[src/rtl/adder_scoreboard_if.sv]
// Transaction and status bundle between the adder monitor side and adder_scoreboard.
interface adder_scoreboard_if #(
  parameter int unsigned WIDTH = 4,
  parameter int unsigned DEPTH = 8,
  parameter int unsigned CNT_W = 16
);
  logic                       in_valid;
  logic [WIDTH-1:0]           a;
  logic [WIDTH-1:0]           b;
  logic                       out_valid;
  logic [WIDTH:0]             c;
  logic [CNT_W-1:0]           pass_cnt;
  logic [CNT_W-1:0]           fail_cnt;
  logic                       mismatch;
  logic                       overflow;
  logic                       underflow;
  logic                       timeout;
  logic [$clog2(DEPTH):0]     pending;
  logic [WIDTH:0]             last_exp;
  logic [WIDTH:0]             last_got;
  logic                       busy;

  modport master (
    output in_valid, a, b, out_valid, c,
    input  pass_cnt, fail_cnt, mismatch, overflow, underflow, timeout,
    input  pending, last_exp, last_got, busy
  );

  modport slave (
    input  in_valid, a, b, out_valid, c,
    output pass_cnt, fail_cnt, mismatch, overflow, underflow, timeout,
    output pending, last_exp, last_got, busy
  );
endinterface

[src/rtl/adder_scoreboard.sv]
// In-order scoreboard for an adder: predicts a+b per transaction, compares results against a FIFO.
// Define SB_TIMEOUT_EN to discard head entries that wait MAX_LAT cycles without a result.
module adder_scoreboard #(
  parameter int unsigned WIDTH   = 4,
  parameter int unsigned DEPTH   = 8,
  parameter int unsigned CNT_W   = 16,
  parameter int unsigned MAX_LAT = 15
) (
  input logic              clk,
  input logic              rst,
  adder_scoreboard_if.slave sb
);
  localparam int unsigned PtrW = $clog2(DEPTH);
  localparam int unsigned OccW = PtrW + 1;

  typedef enum logic [1:0] {StIdle, StBusy, StErr} state_e;

  logic [WIDTH:0]   mem_q [DEPTH];
  logic [PtrW-1:0]  wr_ptr_q, rd_ptr_q;
  logic [OccW-1:0]  cnt_q, cnt_d;
  logic [CNT_W-1:0] pass_q, pass_d, fail_q, fail_d;
  logic             mismatch_q, overflow_q, overflow_d, underflow_q, underflow_d;
  logic             timeout_q, timeout_d;
  logic [WIDTH:0]   last_exp_q, last_got_q;
  state_e           state_q, state_d;

  logic             empty, full, pop, drop, push, match, to_ev;
  logic [WIDTH:0]   exp_sum, head;

`ifdef SB_TIMEOUT_EN
  localparam int unsigned AgeW = $clog2(MAX_LAT + 1);
  logic [AgeW-1:0]  age_q, age_d;
`endif

  assign head    = mem_q[rd_ptr_q];
  assign exp_sum = {1'b0, sb.a} + {1'b0, sb.b};

  always_comb begin
    empty = (cnt_q == '0);
    full  = (cnt_q == OccW'(DEPTH));
    pop   = sb.out_valid && !empty;
    match = (sb.c == head);
`ifdef SB_TIMEOUT_EN
    // A result landing on the expiry edge wins over the timeout.
    to_ev = !empty && !pop && (age_q == AgeW'(MAX_LAT - 1));
    age_d = (empty || pop || to_ev) ? '0 : age_q + AgeW'(1);
`else
    to_ev = 1'b0;
`endif
    drop        = pop || to_ev;
    push        = sb.in_valid && (!full || drop);
    cnt_d       = cnt_q + OccW'(push) - OccW'(drop);
    overflow_d  = overflow_q || (sb.in_valid && full && !drop);
    underflow_d = underflow_q || (sb.out_valid && empty);
    timeout_d   = timeout_q || to_ev;
    pass_d      = pass_q;
    fail_d      = fail_q;
    if (pop && match && (pass_q != '1)) pass_d = pass_q + CNT_W'(1);
    if (((pop && !match) || to_ev) && (fail_q != '1)) fail_d = fail_q + CNT_W'(1);
    if (overflow_d || underflow_d || timeout_d) state_d = StErr;
    else if (cnt_d != '0)                         state_d = StBusy;
    else                                          state_d = StIdle;
  end

  always_ff @(posedge clk or posedge rst) begin
    if (rst) begin
      for (int i = 0; i < DEPTH; i++) mem_q[i] <= '0;
      wr_ptr_q    <= '0;
      rd_ptr_q    <= '0;
      cnt_q       <= '0;
      pass_q      <= '0;
      fail_q      <= '0;
      mismatch_q  <= 1'b0;
      overflow_q  <= 1'b0;
      underflow_q <= 1'b0;
      timeout_q   <= 1'b0;
      last_exp_q  <= '0;
      last_got_q  <= '0;
      state_q     <= StIdle;
`ifdef SB_TIMEOUT_EN
      age_q       <= '0;
`endif
    end else begin
      if (push) begin
        mem_q[wr_ptr_q] <= exp_sum;
        wr_ptr_q        <= wr_ptr_q + PtrW'(1);
      end
      if (drop) rd_ptr_q <= rd_ptr_q + PtrW'(1);
      if (pop) begin
        last_exp_q <= head;
        last_got_q <= sb.c;
      end
      cnt_q       <= cnt_d;
      pass_q      <= pass_d;
      fail_q      <= fail_d;
      mismatch_q  <= pop && !match;
      overflow_q  <= overflow_d;
      underflow_q <= underflow_d;
      timeout_q   <= timeout_d;
      state_q     <= state_d;
`ifdef SB_TIMEOUT_EN
      age_q       <= age_d;
`endif
    end
  end

  assign sb.pass_cnt  = pass_q;
  assign sb.fail_cnt  = fail_q;
  assign sb.mismatch  = mismatch_q;
  assign sb.overflow  = overflow_q;
  assign sb.underflow = underflow_q;
  assign sb.timeout   = timeout_q;
  assign sb.pending   = cnt_q;
  assign sb.last_exp  = last_exp_q;
  assign sb.last_got  = last_got_q;
  assign sb.busy      = (state_q != StIdle);
endmodule

[src/flat_wrapper.sv]
// flat-port wrapper written by rule: the top's interface ports become plain ports
module adder_scoreboard_flat 
#(
  parameter int unsigned WIDTH   = 4,
  parameter int unsigned DEPTH   = 8,
  parameter int unsigned CNT_W   = 16,
  parameter int unsigned MAX_LAT = 15
)
  (clk, rst, sb_in_valid, sb_a, sb_b, sb_out_valid, sb_c, sb_pass_cnt, sb_fail_cnt, sb_mismatch, sb_overflow, sb_underflow, sb_timeout, sb_pending, sb_last_exp, sb_last_got, sb_busy);
  adder_scoreboard_if #(.WIDTH(WIDTH), .DEPTH(DEPTH), .CNT_W(CNT_W)) sb_i ();
  input logic clk;
  input logic rst;
  input wire logic [$bits(sb_i.in_valid)-1:0] sb_in_valid;
  input wire logic [$bits(sb_i.a)-1:0] sb_a;
  input wire logic [$bits(sb_i.b)-1:0] sb_b;
  input wire logic [$bits(sb_i.out_valid)-1:0] sb_out_valid;
  input wire logic [$bits(sb_i.c)-1:0] sb_c;
  output wire logic [$bits(sb_i.pass_cnt)-1:0] sb_pass_cnt;
  output wire logic [$bits(sb_i.fail_cnt)-1:0] sb_fail_cnt;
  output wire logic [$bits(sb_i.mismatch)-1:0] sb_mismatch;
  output wire logic [$bits(sb_i.overflow)-1:0] sb_overflow;
  output wire logic [$bits(sb_i.underflow)-1:0] sb_underflow;
  output wire logic [$bits(sb_i.timeout)-1:0] sb_timeout;
  output wire logic [$bits(sb_i.pending)-1:0] sb_pending;
  output wire logic [$bits(sb_i.last_exp)-1:0] sb_last_exp;
  output wire logic [$bits(sb_i.last_got)-1:0] sb_last_got;
  output wire logic [$bits(sb_i.busy)-1:0] sb_busy;
  assign sb_i.in_valid = sb_in_valid;
  assign sb_i.a = sb_a;
  assign sb_i.b = sb_b;
  assign sb_i.out_valid = sb_out_valid;
  assign sb_i.c = sb_c;
  assign sb_pass_cnt = sb_i.pass_cnt;
  assign sb_fail_cnt = sb_i.fail_cnt;
  assign sb_mismatch = sb_i.mismatch;
  assign sb_overflow = sb_i.overflow;
  assign sb_underflow = sb_i.underflow;
  assign sb_timeout = sb_i.timeout;
  assign sb_pending = sb_i.pending;
  assign sb_last_exp = sb_i.last_exp;
  assign sb_last_got = sb_i.last_got;
  assign sb_busy = sb_i.busy;
  adder_scoreboard #(.WIDTH(WIDTH), .DEPTH(DEPTH), .CNT_W(CNT_W), .MAX_LAT(MAX_LAT)) u_core (.clk(clk), .rst(rst), .sb(sb_i));
endmodule
[config.mk]
export PLATFORM = asap7
export DESIGN_NAME = adder_scoreboard_flat
export DESIGN_NICKNAME = d
export VERILOG_FILES = /design/src/rtl/adder_scoreboard_if.sv /design/src/rtl/adder_scoreboard.sv /design/src/flat_wrapper.sv
export SDC_FILE = /design/constraint.sdc
export NUM_CORES = 1
export LEC_CHECK = 0
export BUFFER_PORTS_ARGS = -buffer_cell BUFx2_ASAP7_75t_R
export CORE_ASPECT_RATIO = 0.9
export CORE_MARGIN = 1
export CORE_UTILIZATION = 59
export CORNER = BC
export CTS_CLUSTER_DIAMETER = 10
export DETAILED_ROUTE_END_ITERATION = 10
export GPL_TIMING_DRIVEN = 0
export PLACE_DENSITY_LB_ADDON = 0.08
export SLEW_MARGIN = 20
export SYNTH_ARGS = -nofsm -noshare
export SYNTH_HDL_FRONTEND = slang
export SYNTH_SLANG_ARGS = --single-unit
[constraint.sdc]
# times in ps, capacitances in fF
create_clock -name clk -period 405 [get_ports clk]
set_clock_uncertainty 15 [all_clocks]
set_input_delay 20.25 -clock clk [delete_from_list [all_inputs] [get_ports clk]]
set_output_delay 20.25 -clock clk [all_outputs]
set_load 2 [all_outputs]
# Word-level counts from Yosys, hierarchy flattened
# Index checks and enable logic that the tools add are counted.
[op_classes]
add_sub_neg = 7
multipliers = 0
n_div = 0
n_lt_le_gt_ge = 3
n_eq_ne = 4
shift = 0
n_mux = 8
bitwise = 2
n_reduce_logical = 21
[ops]
columns = ["operator", "count"]
rows = [
  ["40-bit bitwise mux", 1],
  ["16-bit by 1-bit adder with 16-bit output, second input constant", 2],
  ["16-bit inequality test, second input constant", 2],
  ["5-bit binary-select mux with 3-bit select", 1],
  ["5-bit demux with 3-bit select", 1],
  ["5-bit 2-to-1 mux", 3],
  ["1-bit logical AND", 10],
  ["4-bit greater-or-equal comparator, second input constant", 2],
  ["3-bit inverter with 4-bit output", 2],
  ["3-bit by 1-bit adder with 3-bit output, second input constant", 2],
  ["4-bit by 4-bit adder with 5-bit output", 1],
  ["5-bit == test", 1],
  ["4-bit by 1-bit adder with 4-bit output", 1],
  ["4-bit == test, second input constant", 1],
  ["1-bit zero test", 4],
  ["4-bit zero test", 1],
  ["1-bit logical OR", 4],
  ["4-bit by 1-bit < comparator with 1-bit output, second input constant", 1],
  ["4-bit nonzero test", 1],
  ["4-bit by 1-bit subtractor with 4-bit output", 1],
  ["2-bit 2-to-1 mux", 1],
  ["2-bit nonzero test", 1],
  ["1-bit 2-to-1 mux", 1],
]
[word_totals]
reg_bits = 97
latchBits = 0
ramBits = 0
romBits = 0
inputBits = 17
output_inout_bits = 51
word_cells = 64
mem_count = 0

# Logic depth before layout (Yosys ltp)
# Gate-level depths: netlist (run 1).
[logic_depth]
depth_word = 10
mapped_depth = 11
mapped_depth_nobuf = 9

# Worst setup path before layout (run 1)
# Ideal clock, no wire load.
[synth_timing]
kind = "reg-to-reg"
from = "register u_core.fail_q[0] (netlist: u_core.sb.fail_cnt[0])"
to = "register u_core.fail_q[2] (netlist: u_core.sb.fail_cnt[2])"
setup_time_ps = 15.3
arrival_ps = 273.5
required_ps = 374.7
path_slack_ps = 101.1
stages_incl_launch_ff = 10
n_path_buf = 1
synth_period_minus_slack_ps = 303.9
path_cell_list = "DFFASRHQNx1 > OR4x1 > OR3x1 > OR4x1 > OR3x1 > OR4x1 > NAND2x2 > BUFx6f > OR4x1 > XNOR2x1"
[synth_via]
elab_chain_len = 2
word_cells_on_any_way = 3
classes_between = "1 x add/sub; 1 x eq/ne; 1 x reduce/logical"
[synth_lines]
columns = ["element", "line", "source"]
rows = [
  ["start: declaration", "adder_scoreboard.sv:21", "logic [CNT_W-1:0] pass_q, pass_d, fail_q, fail_d;"],
  ["start signal: assignment", "adder_scoreboard.sv:95", "fail_q <= fail_d;"],
  ["parallel branches: the longest is 2 deep, another holds 16-bit by 1-bit adder with 16-bit output", "--", ""],
]
# Parallel ways; which one is timed is not known.
# A chain may end at the register's enable or synchronous reset.

# Worst setup path after layout (run 1)
[layout_timing]
from = "register u_core.fail_q[0] (netlist: u_core.sb.fail_cnt[0])"
to = "register u_core.fail_q[3] (netlist: u_core.sb.fail_cnt[3])"
# Same word-level chain as after synthesis.

==> results of run 1 <==
state kept, by name (all words and copies together) (netlist names):
register             flops
u_core.mem_q            40
u_core.sb.fail_cnt      16
u_core.sb.pass_cnt      16
u_core.sb.last_exp       5
u_core.sb.last_got       5
u_core.sb.pending        4
u_core.rd_ptr_q          3
u_core.wr_ptr_q          3
u_core.state_q           2
u_core.sb.mismatch       1
u_core.sb.overflow       1
u_core.sb.underflow      1
worst min-delay path: stages:
cell	delay (ps)
BUFx2	10
BUFx2	16
BUFx2	15
INVx1	8
OAI21x1	9
per-layer routing:
layer,GRT usage (%),share of wire [%]
M6,0,0
M5,3.20,2.8
M4,2.34,11
M2,24.0,38
M3,18.9,48
M7,0,0
area by class of cell:
type | instances | area (um2)
Buffer | 16 | 1.55
Clock buffer | 16 | 2.11
Fill cell | 670 | 34.3
Inverter | 74 | 3.30
Multi-Input combinational cell | 308 | 32.7
Sequential cell | 97 | 36.8
Tap cell | 78 | 2.27
Tie cell | 98 | 4.29
Timing Repair Buffer | 88 | 6.66
through the flow:
step                      hold slack [ps]  setup WS (ps)
after detailed placement             24.0           84.2
after CTS                            1.72           80.0
final                                3.08           77.8
after floorplan                      10.3            101
after global placement               23.9           87.9
after global routing                0.819           70.0
cell families after synthesis:
kind of cell	after synthesis	synth area share [%]
AO/OA/AOI/OAI	85	12.3
XOR/XNOR	37	8.27
buffers and inverters	90	6.47
AND/OR/NAND/NOR	182	22.3
adder cells (fa/ha/maj)	4	1.10
flip-flops	97	49.4
other	2	0.118
final timing paths:
path	from	endpoint	slack [ps]	depth (start not counted)
worst max-delay path	u_core.sb.fail_cnt[0]$_DFFE_PP0P_	u_core.sb.fail_cnt[3]$_DFFE_PP0P_	78	9
worst min-delay path	sb_in_valid	u_core.sb.overflow$_DFF_PP0_	3	5
worst max register to register	u_core.sb.fail_cnt[0]$_DFFE_PP0P_	u_core.sb.fail_cnt[3]$_DFFE_PP0P_	78	9
worst min register to register	u_core.sb.fail_cnt[15]$_DFFE_PP0P_	u_core.sb.fail_cnt[15]$_DFFE_PP0P_	24	1
max in group asynchronous	rst	u_core.mem_q[2]$_DFFE_PP0P_	301	6
min in group asynchronous	rst	u_core.sb.fail_cnt[2]$_DFFE_PP0P_	6	5
power by group:
group	internal (mW)	total (mW)	leakage (nW)	switching (mW)
Clock	0.131	0.248	1.76	0.117
Combinational	0.413	0.809	33.1	0.395
Sequential	0.507	0.608	11.4	0.101
cells in the final DEF (no fill, tap or decap), drive strengths merged, types with 7 or more instances in the layout:
master     instances
AND2              15
AO21              12
AO33               7
BUF              120
DFFASRHQN         97
INV               74
NAND2             82
NOR2               7
OA21              50
OAI21              7
OR2               15
OR3               31
OR4               19
TIEHI             97
XNOR2             34
==> metrics.yaml, run 1 <==
status: "complete, no violations"
nNetsFinal: 713
synth_warnings: 1
dp_hpwl_um: 975
die-area_um2: 175
path_clk_slew_ps: 20
yosysTopAreaCell: "DFFASRHQNx1"
num_io_pins: 68
p_leak_nw: 46.2
seq_area_frac_synth_pct: 49.4
maxCapViolations: 0
netlist_top_cells_area: "DFFASRHQNx1, NAND2x1, OA21x2"
finalPower_mw: 1.66
num_vias: 5025
cts_tree: "built"
yosys.area.top_type_share_pct: 49.4
timing.fmax_mhz: 3060
clk_path_buf_depth: 2
drv_slew: 0
io_buffers: 66
grt_pass1_vias: 4720
cp_max_fo: 10
wirelength_um: 1340
max_slew.worst_pin.slew_ps: 116
setup_viol: 0
finalInstanceArea_um2: 89.7
cts_hold_buf: 21
fp.dieW_um: 13.8
drc: 0
rsz0062_at_grt: "no"
grt_pass1_wl_um: 2240
grt_util_all_layers_pct: 9.77
ys_types: 34
clock-sinks: 97
crit_family: "simple AND/OR/NAND/NOR gates"
stdcell_count: 775
globalplace.congestion: 0.575
ant_nets: 0
fin_util_pct: 72.3
htree_levels: 3
die_h_um: 12.7
initial_utilization_pct: 60.0
critical_path_class: "reg2reg"
cts_resized: 0
startpoint_type: "register"
dr.pass1.iters: 3
critical_path.cell_chain: "OR4x1 -> OR3x1 -> OR4x1 -> OR3x1 -> OR4x1 -> NAND2x2 -> BUFx6f -> OR3x1 -> XNOR2x1"
synth-seq-cells: 97
critPathSlowestCell: "DFFASRHQNx1"
netlist_area_um2: 74.4
cts_buffers: 9
synthToLayoutAreaGrowth_pct: 20.5
post-cts-setup-buffer-count: 0
viasPerCell: 6.48
gr-total-overflow: 0
finalSetupTns_ps: 0
grt_max_degree: 51
layout-drive-gt1-share_pct: 34.0
rows: 39
hold_viol: 0
wl_m2_um: 505
vdd.ir_drop.worst_v: 0.00501
timing.final.crit_share_pct: 80.8
root_buffer: "BUFx4"
drtIter0Drc: 94
slew_headroom_pct: 63.7
ys_dominant_reg_cell: "DFFASRHQNx1"
synthTopCellsByCount: "DFFASRHQNx1, NAND2x1, INVx1"
dr_wl_m4_um: 149
period_minus_slack_ps: 327
post_dp_cell_area_um2: 86.0
clock_latency_ps: 49
synth.most_common_cell: "DFFASRHQNx1"
power_density_nw_per_um2: 18600
dr_wl_m3_um: 650
synthArstFlopShare_pct: 100
worstSetupEndpointType: "register"
critPathBufInv: 1
syn-instance-count: 497
avgSynthCellArea_um2: 0.150
numPlacedInstances: 738
cp.required_ps: 426
crit_arrival_ps: 348
hold_class: "in2reg"
coreArea_um2: 124
max_stage_delay_ps: 60
avgRoutedWirePerCell_um: 1.73
antenna_cells: 0
(Power assumes the default switching activity.)
==> inputs of run 2 (changes only) <==
Clock period 405 ps to 325 ps, I/O delays scaled along.
==> run 2 against run 1 <==
Largest power group unchanged. Design area is 0.68% higher. Critical endpoint is now u_core.sb.pass_cnt[7]$_DFFE_PP0P_. Worst setup slack got worse by 70 ps. Total power up 26%. Critical path type unchanged.
==> metrics.yaml, run 2 (synthesis gave the netlist of run 1 again) <==
grt_util_all_layers_pct: 9.89
grt_pass1_wl_um: 2260
viasPerCell: 6.45
htree_levels: 3
regMostFlops: "u_core.mem_q"
cp_max_fo: 10
gr-total-overflow: 0
worstSetupEndpointType: "register"
setup_viol: 0
path_clk_slew_ps: 21
globalplace.congestion: 0.575
largest_reg_flops: 40
fp.dieW_um: 13.8
max_slew.worst_pin.slew_ps: 83.0
finalSetupTns_ps: 0
avgRoutedWirePerCell_um: 1.74
cts_buffers: 9
critPathSlowestCell: "DFFASRHQNx1"
maxCapViolations: 0
status: "complete, no violations"
dp_slack_ps: 4.23
io_buffers: 66
drc: 0
p_leak_nw: 46.6
drv_slew: 0
dr.pass1.iters: 4
root_buffer: "BUFx4"
critical_path.cell_chain: "INVx3 -> BUFx6f -> NAND2x1 -> AO33x2 -> NOR2x1 -> AO222x2 -> OR3x1 -> BUFx3 -> BUFx6f -> OR4x1 -> XNOR2x1"
crit_arrival_ps: 337
startpoint_type: "register"
num_io_pins: 68
vdd.ir_drop.worst_v: 0.00645
slew_headroom_pct: 74.1
period_minus_slack_ps: 317
layout_common_cells: "BUFx2, DFFASRHQNx1, TIEHIx1"
num_vias: 5037
max_stage_delay_ps: 54
dp_hpwl_um: 975
crit_family: "buffers and inverters"
cts_tree: "built"
die-area_um2: 175
clock_latency_ps: 50
timing.fmax_mhz: 3150
critical_path_class: "reg2reg"
grt_max_degree: 51
initial_utilization_pct: 60.0
finalPower_mw: 2.09
timing.final.crit_share_pct: 97.5
hold_class: "in2reg"
hold_viol: 0
rows: 39
wirelength_um: 1360
crit_top_cell: "BUFx6f"
rsz0062_at_grt: "no"
clock-sinks: 97
die_h_um: 12.7
whs_ps: 1.13
ant_nets: 0
power_density_nw_per_um2: 23200
drtIter0Drc: 96
grt_pass1_vias: 4762
clk_path_buf_depth: 2
timing.final.ws_setup_ps: 8.02
nNetsFinal: 719
synthToLayoutAreaGrowth_pct: 21.4
final_common_cell: "BUFx2"
layout-drive-gt1-share_pct: 34.9
coreArea_um2: 124
antenna_cells: 0
cp.required_ps: 345
critPathBufInv: 4
## run 2: changes by cell type in the layout (fill, tap and decap cells not counted)
cell    before  now
BUFx2       97  101
BUFx3        3    5
INVx1       72   71
INVx2        0    1
NOR3x1       1    0
NOR3x2       0    1
## run 2: final timing paths
| path | startpoint | to | slack (ps) | cells after the start |
|---|---|---|---|---|
| min in group asynchronous | rst | u_core.sb.last_exp[0]$_DFFE_PP0P_ | 9 | 6 |
| hold reg to reg | u_core.sb.fail_cnt[15]$_DFFE_PP0P_ | u_core.sb.fail_cnt[15]$_DFFE_PP0P_ | 25 | 1 |
| max in group asynchronous | rst | u_core.sb.fail_cnt[10]$_DFFE_PP0P_ | 221 | 7 |
| setup reg to reg | u_core.rd_ptr_q[0]$_DFFE_PP0P_ | u_core.sb.pass_cnt[7]$_DFFE_PP0P_ | 8 | 11 |
| setup / recovery | u_core.rd_ptr_q[0]$_DFFE_PP0P_ | u_core.sb.pass_cnt[7]$_DFFE_PP0P_ | 8 | 11 |
| hold / removal | sb_b[2] | u_core.mem_q[17]$_DFFE_PP0P_ | 1 | 4 |
## run 2: tightest hold or removal path, stage by stage
cell	delay, ps
BUFx2	12
FAx1	13
INVx1	18
OA21x2	21
## run 2: power by group
group	switching [mW]	internal, mW	leakage [nW]
Clock	0.146	0.163	1.76
Combinational	0.504	0.523	33.4
Sequential	0.125	0.631	11.4
## run 2: layout make-up
| class | instances | area [um2] |
|---|---|---|
| Clock buffer | 16 | 2.11 |
| Tie cell | 98 | 4.29 |
| Timing Repair Buffer | 94 | 7.13 |
| Inverter | 74 | 3.31 |
| Tap cell | 78 | 2.27 |
| Fill cell | 660 | 33.7 |
| Sequential cell | 97 | 36.8 |
| Buffer | 16 | 1.55 |
| Multi-Input combinational cell | 308 | 32.8 |
## run 2: metal layers
metal	wire length [um]	global-route usage (%)
M7	0	0
M6	0	0
M5	38	3.20
M4	141	2.34
M3	665	19.4
M2	515	24.0
## run 2: per-stage QoR
step	instance area, um2	cells	utilization, %
after floorplan	78.6	593	-
after global placement	85.7	737	69.1
after detailed placement	86.0	738	69.4
after CTS	89.9	779	72.6
after global routing	90.3	781	72.8
final	90.3	781	72.8
## run 2: repair_timing
item / 4_1_cts / 5_1_grt
gates resized for setup: 0 / 2
setup endpoints to repair: 0 / 11
setup buffers: 0 / 2
hold endpoints to repair: 69 / 0
hold buffers: 25 / 0
==> inputs of run 3 (changes only) <==
Settings changed: ABC_AREA set to 1, CORE_UTILIZATION 59 to 60.
==> run 3 against run 2 <==
Area after synthesis up 18%. Non-clock buffer count increased by 13. Hold slack gained 0.90 ps. First-iteration DRC count is 20% higher. Largest cell class is now multi-input gates. Highest routed layer unchanged.
==> metrics.yaml, run 3 <==
viasPerCell: 6.47
whs_path_depth: 4
synth_compound_area_share_pct: 19.2
io_buffers: 66
startpoint_type: "register"
setup_viol: 0
critical_path_class: "reg2reg"
netlist_area_um2: 87.8
max_stage_delay_ps: 56
synth_warnings: 1
ys_dominant_reg_cell: "DFFASRHQNx1"
final_common_cell: "BUFx2"
syn-instance-count: 622
yosysTopAreaCell: "DFFASRHQNx1"
clock-sinks: 97
avgRoutedWirePerCell_um: 1.72
layout-drive-gt1-share_pct: 27.6
critical_path.cell_chain: "NOR2x1 -> NAND2x1 -> NOR2x1 -> AND4x1 -> NAND2x1 -> NOR2x1 -> NAND2x1 -> NOR2x2 -> INVx2 -> BUFx6f -> NAND3x1 -> NAND2x1"
cts_buffers: 9
timing.fmax_mhz: 3180
htree_levels: 3
slew_headroom_pct: 71.7
hold_viol: 0
cp.required_ps: 347
dr_wl_m4_um: 138
grt_util_all_layers_pct: 10.2
period_minus_slack_ps: 315
seq_area_frac_synth_pct: 41.9
die-area_um2: 199
status: "complete, no violations"
post-cts-setup-buffer-count: 0
finalSetupTns_ps: 0
r2r_slack_ps: 10
largest_reg_flops: 40
hold_class: "in2reg"
max_slew.worst_pin.slew_ps: 90.5
wirelength_um: 1570
rr_startpoint: "u_core.sb.pass_cnt[0]$_DFFE_PP0P_"
clk_path_buf_depth: 2
die_h_um: 13.5
combPwrFrac_pct: 55.1
maxCapViolations: 0
cp-endpoint: "u_core.sb.pass_cnt[10]$_DFFE_PP0P_"
fp.dieW_um: 14.7
dp_hpwl_um: 1170
p_leak_nw: 52.8
rows: 42
grt_pass1_vias: 5667
netlist_top_cells_area: "DFFASRHQNx1, OAI21x1, NOR2x1"
root_buffer: "BUFx4"
layout_common_cells: "BUFx2, DFFASRHQNx1, TIEHIx1"
crit_cells: 12
drv_slew: 0
critPathLaunch: "u_core.sb.pass_cnt[0]$_DFFE_PP0P_"
critPathSlowestCell: "DFFASRHQNx1"
finalPower_mw: 2.34
power_switching_uw: 991
coreArea_um2: 144
synth-seq-cells: 97
vdd.ir_drop.worst_v: 0.00764
avgSynthCellArea_um2: 0.141
crit_family: "simple AND/OR/NAND/NOR gates"
timing.final.crit_share_pct: 96.8
ys_types: 32
rsz0062_at_grt: "no"
dr_wl_m3_um: 820
nNetsFinal: 846
grt_pass1_wl_um: 2620
synthToLayoutAreaGrowth_pct: 18.5
initial_utilization_pct: 61.0
num_io_pins: 68
cts_tree: "built"
dr.pass1.iters: 4
synth.most_common_cell: "DFFASRHQNx1"
drc: 0
synth_comb_area_leader: "simple AND/OR/NAND/NOR gates"
path_clk_slew_ps: 21
clock_latency_ps: 50
sw_frac_of_total_pct: 42.4
worstSetupEndpointType: "register"
yosys.area.top_type_share_pct: 41.9
globalplace.congestion: 0.579
r2r-end: "u_core.sb.pass_cnt[10]$_DFFE_PP0P_"
crit_top_cell: "NAND2x1"
regMostFlops: "u_core.mem_q"
synthTopCellsByCount: "DFFASRHQNx1, INVx1, OAI21x1"
synthArstFlopShare_pct: 100
p_seq_share_pct: 32.1
synth-simple-area-share_pct: 22.2
num_vias: 5914
grt_max_degree: 40
power_density_nw_per_um2: 22500
intPower_mw: 1.35
cp_max_fo: 10
wl_m2_um: 571
drtIter0Drc: 115
synth_fa_ha_area_share_pct: 0.930
clockPowerShare_pct: 12.9
worstRegToRegCells: 12
antenna_cells: 0
ant_nets: 0
critPathBufInv: 2
gr-total-overflow: 0
yosys.area_share.xor_xnor_pct: 7.49
crit_arrival_ps: 336
run 3: cell types whose count changed in the layout (fill, tap and decap cells not counted), sizes merged, moves of 10 or more:
cell	before	now
OR3	31	0
XNOR2	34	2
INV	74	97
AO21	12	39
AOI21	2	20
XOR2	3	39
NAND3	1	18
NOR2	7	80
OAI21	7	77
BUF	126	136
OA21	50	21
NAND2	82	70
OR2	15	1
OR4	19	5
run 3: worst reg2reg max path: stages, from the launching register on:
cell and delay [ps]:
DFFASRHQNx1 56, NOR2x1 19, NAND2x1 16, NOR2x1 17, AND4x1 22, NAND2x1 20, NOR2x1 21, NAND2x1 22
NOR2x2 22, INVx2 25, BUFx6f 25, NAND3x1 12, NAND2x1 11
run 3: power by group through the flow:
stage	registers, mW	clock network [mW]	logic (mW)
floorplan	0.753	0	1.11
global placement	0.764	0	1.25
detailed placement	0.761	0	1.27
CTS	0.749	0.304	1.29
global route	0.758	0.316	1.34
finish	0.749	0.300	1.29
run 3: cells by family after synthesis:
kind of cell | after synthesis
xor gates and xnor gates | 41
buffers and inverters | 121
other | 2
and+or+nand+nor | 200
AOI/OAI and AO/OA | 157
DFF | 97
adders and majority gates | 4
run 3: what timing repair did:
action | 4_1_cts | 5_1_grt
endpoints found under the setup margin | 0 | 4
resized for setup | 0 | 1
hold buffers | 28 | 0
endpoints found under the hold margin | 90 | 0
run 3: how the worst min path moves through the flow:
stage	start	endpoint	slack, ps
after floorplan	sb_in_valid	u_core.sb.overflow$_DFF_PP0_	5
after global placement	sb_in_valid	u_core.sb.overflow$_DFF_PP0_	19
after detailed placement	rst	u_core.sb.fail_cnt[14]$_DFFE_PP0P_	16
after CTS	sb_a[1]	u_core.mem_q[36]$_DFFE_PP0P_	0.5
after global routing	sb_a[0]	u_core.mem_q[20]$_DFFE_PP0P_	0.3
final	sb_a[0]	u_core.mem_q[20]$_DFFE_PP0P_	2
run 3: metal layers:
| metal | vias to the layer above | share of wire (%) | global-route usage, % |
|---|---|---|---|
| M6 | 0 | 0 | 0 |
| M7 | - | 0 | 0 |
| M4 | 50 | 8.8 | 2.97 |
| M3 | 322 | 52 | 21.7 |
| M2 | 3296 | 36 | 22.7 |
| M5 | 0 | 2.7 | 2.38 |
| M1 | 2246 | - | - |
run 3: area by class of cell:
type,count,area (um2)
sequential,97,36.8
multi-input combinational,402,43.8
fill,734,39.9
buffer,27,2.90
tap,84,2.45
clock inverter,3,0.219
timing repair buffer,96,7.49
tie,98,4.29
inverter,94,4.29
clock buffer,13,1.79
run 3: through the flow:
| stage | hold WS [ps] | instance area [um2] | setup slack [ps] | instances | util [%] |
|---|---|---|---|---|---|
| after CTS | 0.460 | 104 | 11.2 | 914 | 72.2 |
| final | 2.03 | 104 | 10.4 | 914 | 72.2 |
| after detailed placement | 16.0 | 99.9 | 13.2 | 870 | 69.4 |
| after floorplan | 4.71 | 92.0 | 41.5 | 718 | - |
| after global routing | 0.321 | 104 | 0.586 | 914 | 72.2 |
| after global placement | 19.2 | 99.2 | 17.2 | 868 | 68.9 |
